`config.mk`:
```
export PLATFORM = asap7
export DESIGN_NAME = gemm_vec_feeder_flat
export DESIGN_NICKNAME = d
export VERILOG_FILES = /design/src/rtl/gemm_vec_feeder_if.sv /design/src/rtl/gemm_vec_feeder.sv /design/src/flat_wrapper.sv
export SDC_FILE = /design/constraint.sdc
export NUM_CORES = 1
export LEC_CHECK = 0
export BUFFER_PORTS_ARGS = -buffer_cell BUFx4_ASAP7_75t_R
export CORE_UTILIZATION = 60
export CORNER = BC
export CTS_CLUSTER_SIZE = 28
export DETAILED_ROUTE_END_ITERATION = 10
export GPL_ROUTABILITY_DRIVEN = 0
export MAX_ROUTING_LAYER = M5
export PLACE_DENSITY = 0.88
export SLEW_MARGIN = 20
export SYNTH_ARGS = -nofsm -noshare
export SYNTH_HDL_FRONTEND = slang
export SYNTH_SLANG_ARGS = --single-unit
export TNS_END_PERCENT = 20
```
`constraint.sdc`:
```
# times in ps, capacitances in fF
create_clock -name clk_in -period 220 [get_ports clk_in]
set_input_delay 22 -clock clk_in [delete_from_list [all_inputs] [get_ports clk_in]]
set_output_delay 22 -clock clk_in [all_outputs]
set_load 5 [all_outputs]
```
`src/rtl/gemm_vec_feeder_if.sv`:
```
// Handshake bundle between the vector feeder, its upstream source and the GEMM core.
// The feeder takes the slave modport; the source/GEMM side takes master.
interface gemm_vec_feeder_if #(
  parameter int NBits       = 12,
  parameter int WorkingRegs = 4
);
  logic                         s_valid;
  logic [NBits-1:0]             s_data;
  logic                         s_ready;
  logic                         in_data_ready;
  logic [WorkingRegs*NBits-1:0] in_data;
  logic                         req_chunk_in;
  logic                         req_chunk_ptr_rst;
  logic                         req_chunk_out;
  logic [NBits-1:0]             write_out_data;
  logic                         m_valid;
  logic [NBits-1:0]             m_data;
  logic                         m_last;
  logic                         busy;
  logic                         proto_err;

  modport slave (
    input  s_valid, s_data, req_chunk_in, req_chunk_ptr_rst, req_chunk_out, write_out_data,
    output s_ready, in_data_ready, in_data, m_valid, m_data, m_last, busy, proto_err
  );

  modport master (
    output s_valid, s_data, req_chunk_in, req_chunk_ptr_rst, req_chunk_out, write_out_data,
    input  s_ready, in_data_ready, in_data, m_valid, m_data, m_last, busy, proto_err
  );
endinterface

```
`src/rtl/gemm_vec_feeder.sv`:
```
// Input-vector buffer and chunk sequencer for one GEMM layer: fill, strobe start,
// serve chunks, forward OutVecLength results, then release the buffer.
module gemm_vec_feeder #(
  parameter int InVecLength  = 16,
  parameter int OutVecLength = 8,
  parameter int WorkingRegs  = 4,
  parameter int NBits        = 12
) (
  input  logic          clk_in,
  input  logic          rst_in,
  gemm_vec_feeder_if.slave bus
);
  localparam int Chunks = InVecLength / WorkingRegs;
  localparam int CW     = $clog2(Chunks);
  localparam int RW     = CW + 1;
  localparam int LW     = $clog2(WorkingRegs);
  localparam int OW     = $clog2(OutVecLength);

  typedef enum logic [1:0] {FILL, START, SERVE} state_e;

  state_e           state_q, state_d;
  logic [NBits-1:0] buf_q [Chunks][WorkingRegs];
  logic [CW-1:0]    wr_chunk_q;
  logic [LW-1:0]    wr_lane_q;
  logic [RW-1:0]    rd_ptr_q;
  logic [OW-1:0]    out_cnt_q;
  logic             m_valid_q, m_last_q, proto_err_q;
  logic [NBits-1:0] m_data_q;
  logic [WorkingRegs*NBits-1:0] in_data_w;

  logic last_wr, last_out, any_req;

  assign last_wr  = (wr_chunk_q == CW'(Chunks - 1)) && (wr_lane_q == LW'(WorkingRegs - 1));
  assign last_out = bus.req_chunk_out && (out_cnt_q == OW'(OutVecLength - 1));
  assign any_req  = bus.req_chunk_in | bus.req_chunk_ptr_rst | bus.req_chunk_out;

  always_ff @(posedge clk_in) begin
    if (!rst_in) state_q <= FILL;
    else         state_q <= state_d;
  end

  always_comb begin
    state_d = state_q;
    case (state_q)
      FILL:    if (bus.s_valid && last_wr) state_d = START;
      START:   state_d = SERVE;
      SERVE:   if (last_out) state_d = FILL;
      default: state_d = FILL;
    endcase
  end

  always_ff @(posedge clk_in) begin
    if (!rst_in) begin
      for (int c = 0; c < Chunks; c++)
        for (int k = 0; k < WorkingRegs; k++)
          buf_q[c][k] <= '0;
      wr_chunk_q  <= '0;
      wr_lane_q   <= '0;
      rd_ptr_q    <= '0;
      out_cnt_q   <= '0;
      m_valid_q   <= 1'b0;
      m_last_q    <= 1'b0;
      m_data_q    <= '0;
      proto_err_q <= 1'b0;
    end else begin
      m_valid_q <= 1'b0;
      m_last_q  <= 1'b0;
      // GEMM requests are only legal while serving; elsewhere they only flag
      if (state_q != SERVE && any_req) proto_err_q <= 1'b1;
      case (state_q)
        FILL: begin
          if (bus.s_valid) begin
            buf_q[wr_chunk_q][wr_lane_q] <= bus.s_data;
            if (wr_lane_q == LW'(WorkingRegs - 1)) begin
              wr_lane_q  <= '0;
              wr_chunk_q <= last_wr ? '0 : wr_chunk_q + 1'b1;
            end else begin
              wr_lane_q <= wr_lane_q + 1'b1;
            end
            if (last_wr) rd_ptr_q <= '0;
          end
        end
        SERVE: begin
          if (bus.req_chunk_ptr_rst)
            rd_ptr_q <= '0;
          else if (bus.req_chunk_in)
            rd_ptr_q <= (rd_ptr_q == RW'(Chunks - 1)) ? '0 : rd_ptr_q + 1'b1;
          if (bus.req_chunk_out) begin
            m_valid_q <= 1'b1;
            m_data_q  <= bus.write_out_data;
            m_last_q  <= last_out;
            out_cnt_q <= last_out ? '0 : out_cnt_q + 1'b1;
          end
        end
        default: ;
      endcase
    end
  end

  always_comb begin
    in_data_w = '0;
    for (int k = 0; k < WorkingRegs; k++)
      in_data_w[k*NBits +: NBits] = buf_q[rd_ptr_q[CW-1:0]][k];
  end

  assign bus.in_data       = in_data_w;
  assign bus.s_ready       = (state_q == FILL);
  assign bus.in_data_ready = (state_q == START);
  assign bus.busy          = (state_q != FILL);
  assign bus.m_valid       = m_valid_q;
  assign bus.m_data        = m_data_q;
  assign bus.m_last        = m_last_q;
  assign bus.proto_err     = proto_err_q;
endmodule

```
`src/flat_wrapper.sv`:
```
// flat-port wrapper written by rule: the top's interface ports become plain ports
module gemm_vec_feeder_flat 
#(
  parameter int InVecLength  = 16,
  parameter int OutVecLength = 8,
  parameter int WorkingRegs  = 4,
  parameter int NBits        = 12
)
  (clk_in, rst_in, bus_s_valid, bus_s_data, bus_req_chunk_in, bus_req_chunk_ptr_rst, bus_req_chunk_out, bus_write_out_data, bus_s_ready, bus_in_data_ready, bus_in_data, bus_m_valid, bus_m_data, bus_m_last, bus_busy, bus_proto_err);
  gemm_vec_feeder_if #(.NBits(NBits), .WorkingRegs(WorkingRegs)) bus_i ();
  input  logic clk_in;
  input  logic rst_in;
  input wire logic [$bits(bus_i.s_valid)-1:0] bus_s_valid;
  input wire logic [$bits(bus_i.s_data)-1:0] bus_s_data;
  input wire logic [$bits(bus_i.req_chunk_in)-1:0] bus_req_chunk_in;
  input wire logic [$bits(bus_i.req_chunk_ptr_rst)-1:0] bus_req_chunk_ptr_rst;
  input wire logic [$bits(bus_i.req_chunk_out)-1:0] bus_req_chunk_out;
  input wire logic [$bits(bus_i.write_out_data)-1:0] bus_write_out_data;
  output wire logic [$bits(bus_i.s_ready)-1:0] bus_s_ready;
  output wire logic [$bits(bus_i.in_data_ready)-1:0] bus_in_data_ready;
  output wire logic [$bits(bus_i.in_data)-1:0] bus_in_data;
  output wire logic [$bits(bus_i.m_valid)-1:0] bus_m_valid;
  output wire logic [$bits(bus_i.m_data)-1:0] bus_m_data;
  output wire logic [$bits(bus_i.m_last)-1:0] bus_m_last;
  output wire logic [$bits(bus_i.busy)-1:0] bus_busy;
  output wire logic [$bits(bus_i.proto_err)-1:0] bus_proto_err;
  assign bus_i.s_valid = bus_s_valid;
  assign bus_i.s_data = bus_s_data;
  assign bus_i.req_chunk_in = bus_req_chunk_in;
  assign bus_i.req_chunk_ptr_rst = bus_req_chunk_ptr_rst;
  assign bus_i.req_chunk_out = bus_req_chunk_out;
  assign bus_i.write_out_data = bus_write_out_data;
  assign bus_s_ready = bus_i.s_ready;
  assign bus_in_data_ready = bus_i.in_data_ready;
  assign bus_in_data = bus_i.in_data;
  assign bus_m_valid = bus_i.m_valid;
  assign bus_m_data = bus_i.m_data;
  assign bus_m_last = bus_i.m_last;
  assign bus_busy = bus_i.busy;
  assign bus_proto_err = bus_i.proto_err;
  gemm_vec_feeder #(.InVecLength(InVecLength), .OutVecLength(OutVecLength), .WorkingRegs(WorkingRegs), .NBits(NBits)) u_core (.clk_in(clk_in), .rst_in(rst_in), .bus(bus_i));
endmodule
```
==> flow_summary.json, run 1 <==
{
  "dp_hpwl_mm": 1.976,
  "die_y_microns": 17.90,
  "core-area_sq_um": 248.6,
  "start_kind": "flop",
  "syn_nets": 1303,
  "cts.path.max_buffers": 3,
  "multi_input_area_sq_um": 70.65,
  "final_layout_size_suffix_gt1_share_pct": 26.19,
  "grt_pass1_vias": 10300,
  "arrival_ps": 246,
  "fin_area_sq_um": 173.5,
  "cts.clk_slew.worst_paths_ps": 13,
  "reg2reg_slack_ps": 3,
  "rows": 58,
  "clk_latency_ps": 71,
  "cts_made_buffers": 24,
  "reg2reg_depth": 5,
  "finalPower_w": 0.002925,
  "ys_warn_count": 1,
  "fillers": 1214,
  "globalRouteOverflowTotal": 0,
  "fin_crit_sh_pct": 121.8,
  "wl_per_cell_microns": 2.187,
  "fmax_mhz": 3733,
  "irDropWorstVdd_uv": 8229,
  "root_buffer": "BUFx4",
  "setup_ws_ps": -47.92,
  "grt_max_degree": 73,
  "place_inst": 1407,
  "drc_errors": 0,
  "postRouteAntennaNets": 0,
  "cap_violations": 0,
  "violations": "negative setup slack",
  "syn_to_final_growth_pct": 14.33,
  "crit_fanout": 13,
  "worst_slew_pin_slew_ps": 198.7,
  "criticalPathCategory": "flop to primary output",
  "synth-seq-cells": 220,
  "ys_types": 27,
  "n_antenna_cell": 0,
  "grt_usage_pct": 15.75,
  "p_leak_nw": 129.6,
  "slowest_stage": "DFFHQNx3",
  "drtIter0Drc": 366,
  "relSlewSlack_pct": 37.91,
  "routed_wirelength_mm": 3.293,
  "timing.rr.start": "u_core.wr_lane_q[1]",
  "r2r_end": "u_core.buf_q[1][6]",
  "final_util_pct": 69.79,
  "crit_path_end_kind": "primary output",
  "cp_cell_sequence": "BUFx12f, BUFx12f, NAND2x1, OA211x2, AO21x1, BUFx6f",
  "cts_tree": "built",
  "netlist_area_sq_um": 151.8,
  "dr.pass1.iters": 4,
  "die_w_microns": 17.90,
  "dieArea_sq_um": 320.6,
  "htreeDepth": 1,
  "regArea_sq_um": 64.20,
  "finalSetupViolCount": 48,
  "syn_area_per_cell_sq_um": 0.1192,
  "finalHoldViolations": 0,
  "min_period_ps": 267.9,
  "boundaryPins": 96,
  "vias_per_cell": 7.541,
  "num-nets-final": 1407,
  "synth-seq-area-share_pct": 42.27,
  "initial_core_util_pct": 61.04,
  "rsz0062_at_grt": "true",
  "p_per_area_nw_per_um2": 16860,
  "fin_cells": 1506,
  "cpPeakStageDelay_ps": 54,
  "required_ps": 198,
  "place_area_sq_um": 159.4,
  "synthCells": 1273,
  "vias": 11360,
  "crit_top_cell": "BUFx12f",
  "outcome": "complete, but fails checks",
  "clock_skew_ps": 4.839,
  "slew_violations": 0,
  "endpoint": "bus_in_data[32]",
  "cts.sinks": 220,
  "portBuffers": 95,
  "setup_tns_ps": -2030,
  "hold_path_class": "primary input to flop",
  "grt_pass1_wl_mm": 5.151
}
cells in the final DEF, fill, tap and decap left out, drive strengths merged, types with 3 or more instances in the layout:
cell and instances:
AND2 14, AND3 167, AND4 5, AND5 3, AO21 254, BUF 229, DFFHQN 220, INV 186
NAND2 70, NOR2 79, OA211 74, OAI21 26, OR2 13, OR3 29, OR4 7, OR5 7
cells in the mapped netlist, drive strengths merged:
master  instances  area [sq um]
OAI21          26         3.033
AO21          254         22.53
NAND2          70         6.124
BUF           112         8.996
OR4             7        0.7144
AND4            5        0.5103
OA211          74         8.631
OR2            13         1.137
DFFHQN        220         64.15
NAND3           2        0.4520
INV           186         8.136
AND2           14         1.225
OR5             7        0.8165
OA21            1        0.1021
NOR2           79         6.911
AND3          167         14.86
AO32            2        0.2333
XNOR2           2        0.3208
AND5            3        0.3499
OR3            29         2.537
area by class of cell:
cell class | instances | share of cell area (%)
clock buffer | 39 | 3.201
timing repair buffer | 190 | 12.44
sequential | 220 | 37.00
tap | 116 | 1.949
multi-input combinational | 755 | 40.72
inverter | 186 | 4.697
worst min-delay path by stage:
stage | from | to | slack [ps] | cells after the start
6_report | bus_s_data[11] | u_core.buf_q[2][11] | 3 | 5
3_5_place_dp | bus_req_chunk_out | u_core.bus.m_last | 42 | 2
2_1_floorplan | bus_req_chunk_out | u_core.bus.m_last | 22 | 1
4_1_cts | bus_s_data[4] | u_core.buf_q[3][4] | 1 | 4
5_1_grt | bus_req_chunk_out | u_core.bus.m_last | 0.1 | 5
3_3_place_gp | bus_req_chunk_out | u_core.bus.m_last | 42 | 2
sequential cells by signal, summed over array words and instances, names as in the netlist, named ones only:
| name | flops |
|---|---|
| u_core.bus.m_data | 12 |
| u_core.buf_q | 192 |
| u_core.bus.m_last | 1 |
| u_core.bus.proto_err | 1 |
| u_core.wr_chunk_q | 2 |
| u_core.rd_ptr_q | 2 |
| u_core.bus.m_valid | 1 |
| u_core.state_q | 2 |
| u_core.out_cnt_q | 3 |
| u_core.wr_lane_q | 2 |
what timing repair did:
action | CTS | global route
resized for setup | 86 | 39
setup buffers | 1 | 2
endpoints found under the hold margin | 209 | 0
hold buffers | 55 | 0
gates cloned | 1 | 1
setup endpoints to repair | 48 | 51
cell families after synthesis:
| logic type | count (synthesis) | share of synthesized area, % |
|---|---|---|
| AND/OR/NAND/NOR | 396 | 23.48 |
| buffers and inverters | 298 | 11.29 |
| XOR/XNOR | 2 | 0.2114 |
| AO/OA/AOI/OAI | 357 | 22.75 |
| flip-flops | 220 | 42.27 |
where the power goes:
part           internal [W]  switching [W]  leakage (nW)  total, W
clock network      0.000615       0.000519          4.59   0.00113
registers           0.00153     0.00000729          36.4   0.00154
logic              0.000111       0.000139          88.7  0.000250
stage by stage:
stage               setup WS (ps)  hold WS, ps
finish                     -47.92        3.261
global route               -53.19       0.1098
CTS                        -46.61        1.122
detailed placement          6.882        42.00
global placement            10.60        42.15
floorplan                   37.48        22.13
critical path, delay by kind of cell (launching register included):
| family | cells | cell delay, ps |
|---|---|---|
| buf+inv | 3 | 55 |
| compound gates | 2 | 44 |
| flops | 1 | 54 |
| simple gates | 1 | 7 |
layer usage:
metal  up-vias  GRT usage [%]  wire, microns
M1        4426              -              -
M2        6015          28.98           1145
M3         835          25.05           1651
M4          81          2.873            439
M5           0          1.762             57
M6           0              -              0
M7           -              -              0
(Power assumes the default switching activity.)
==> run 2, diff against run 1 <==
- clock period: 220 -> 330 ps (I/O delays scaled with it)
==> run 2 against run 1 <==
  * Via count shrank 2.3%
  * Critical path depth shrank 1
  * Critical path type unchanged
  * Combinational power shrank 43%
  * First-iteration DRC count shrank 9.6%
  * Sequential power shrank 33%
  * Largest cell class unchanged
  * Routed wire length shrank 5.1%
  * Cell count shrank 3.7%
  * The flow now finishes without violations
  * Hold slack lost 1.1 ps
  * Sequential cell count is the same
  * Utilization shrank 3.3 points
==> flow_summary.json, run 2 (same netlist as run 1, synthesis figures left out) <==
{
  "rows": 58,
  "cts_setup_buffers": 0,
  "cts.clk_slew.worst_paths_ps": 12,
  "routed_wirelength_mm": 3.125,
  "cap_violations": 0,
  "criticalPathCategory": "flop to primary output",
  "cts_hold_buf": 14,
  "root_buffer": "BUFx4",
  "regMostFlops": "u_core.buf_q",
  "crit_path_end_kind": "primary output",
  "dr.pass1.iters": 7,
  "globalRouteOverflowTotal": 0,
  "cts_resized": 0,
  "grt_usage_pct": 15.14,
  "cts_made_buffers": 25,
  "drtIter0Drc": 331,
  "grt_pass1_vias": 10240,
  "clock_skew_ps": 5.795,
  "num-nets-final": 1346,
  "outcome": "completed",
  "p_per_area_nw_per_um2": 12170,
  "htreeDepth": 1,
  "final_layout_size_suffix_gt1_share_pct": 22.71,
  "core-area_sq_um": 248.6,
  "n_antenna_cell": 0,
  "irDropWorstVdd_uv": 4463,
  "final_util_pct": 66.51,
  "vias_per_cell": 7.653,
  "start_kind": "flop",
  "cp_cell_sequence": "BUFx6f, NAND2x1, OA211x2, AO21x1, BUFx4",
  "rsz0062_at_grt": "false",
  "wl_per_cell_microns": 2.155,
  "reg2reg_slack_ps": 82,
  "finalPower_w": 0.002012,
  "die_y_microns": 17.90,
  "cts.sinks": 220,
  "initial_core_util_pct": 61.04,
  "finalHoldViolations": 0,
  "dieArea_sq_um": 320.6,
  "dr_wl_m3_mm": 1.539,
  "p_leak_nw": 115.9,
  "postRouteAntennaNets": 0,
  "drc_errors": 0,
  "worst_slew_pin_slew_ps": 242.8,
  "grt_pass1_wl_mm": 4.981,
  "vias": 11100,
  "min_period_ps": 324.0,
  "finalSetupViolCount": 0,
  "most-common-layout-cells": "AO21x1 (233), DFFHQNx1 (219), INVx1 (186)",
  "syn_to_final_growth_pct": 8.954,
  "arrival_ps": 291,
  "cpPeakStageDelay_ps": 91,
  "slew_violations": 0,
  "portBuffers": 95,
  "m2Wirelength_mm": 1.107,
  "relSlewSlack_pct": 24.12,
  "slowest_stage": "DFFHQNx3",
  "hold_path_class": "primary input to flop",
  "final_common_cell": "AO21x1",
  "required_ps": 297,
  "wl_m4_microns": 418,
  "fin_crit_sh_pct": 98.17,
  "hold-worst-slack_ps": 2.187,
  "crit_fanout": 43,
  "largest_reg_flops": 192,
  "clk_latency_ps": 72,
  "fmax_mhz": 3087,
  "cts_tree": "built",
  "grt_max_degree": 125,
  "dp_hpwl_mm": 1.930,
  "die_w_microns": 17.90,
  "setup_tns_ps": 0,
  "cts.path.max_buffers": 3,
  "boundaryPins": 96
}
## run 2: cell types whose count changed in the layout (fill, tap and decap cells not counted)
cell      delta
BUFx2       -38
BUFx6f      -43
DFFHQNx2     -1
INVx1        +1
DFFHQNx1     +1
NAND2x2      -3
INVx2        -1
BUFx3        -9
BUFx24       +1
BUFx4       +46
NAND2x1      +3
BUFx4f       -1
BUFx12f     -12
## run 2: per-stage QoR
stage / std cells / cell area [sq um] / setup WS [ps]
after floorplan: 1273 / 151.8 / 146.8
after global placement: 1389 / 157.7 / 84.60
after detailed placement: 1389 / 157.7 / 81.87
after CTS: 1448 / 165.2 / 12.80
after global routing: 1450 / 165.4 / 2.193
final: 1450 / 165.4 / 6.041
## run 2: report_power, final
part / switching [W] / internal (W) / leakage [nW]
clock: 0.000358 / 0.000482 / 5.44
combinational: 0.0000854 / 0.0000579 / 74.1
sequential: 0.00000616 / 0.00102 / 36.3
## run 2: final cells by class
cell class | instances | area [sq um]
repair buffers | 128 | 12.64
well taps | 116 | 3.383
inverters | 186 | 8.136
multi-input cells | 755 | 70.48
clock buffers | 45 | 6.532
fillers | 1278 | 83.27
flip-flops and latches | 220 | 64.18
## run 2: worst paths after layout
check | from | end | cells after the start
setup reg to reg | u_core.wr_lane_q[0] | u_core.buf_q[1][7] | 4
hold reg to reg | u_core.buf_q[2][14] | u_core.buf_q[2][14] | 2
setup / recovery | flop | bus_in_data[33] | 5
hold / removal | bus_req_chunk_ptr_rst | flop | 4
## run 2: layer usage
| metal | part of all wire, % | GRT usage (%) |
|---|---|---|
| M2 | 35 | 27.69 |
| M3 | 49 | 23.98 |
| M4 | 13 | 3.007 |
| M5 | 1.9 | 1.762 |
| M6 | 0 | - |
| M7 | 0 | - |
## run 2: critical path: cells and delay by family, from the launching register on
| kind | cells | cell delay, ps |
|---|---|---|
| flip-flops | 1 | 91 |
| buffers and inverters | 2 | 57 |
| AO/OA/AOI/OAI | 2 | 44 |
| AND/OR/NAND/NOR | 1 | 8 |
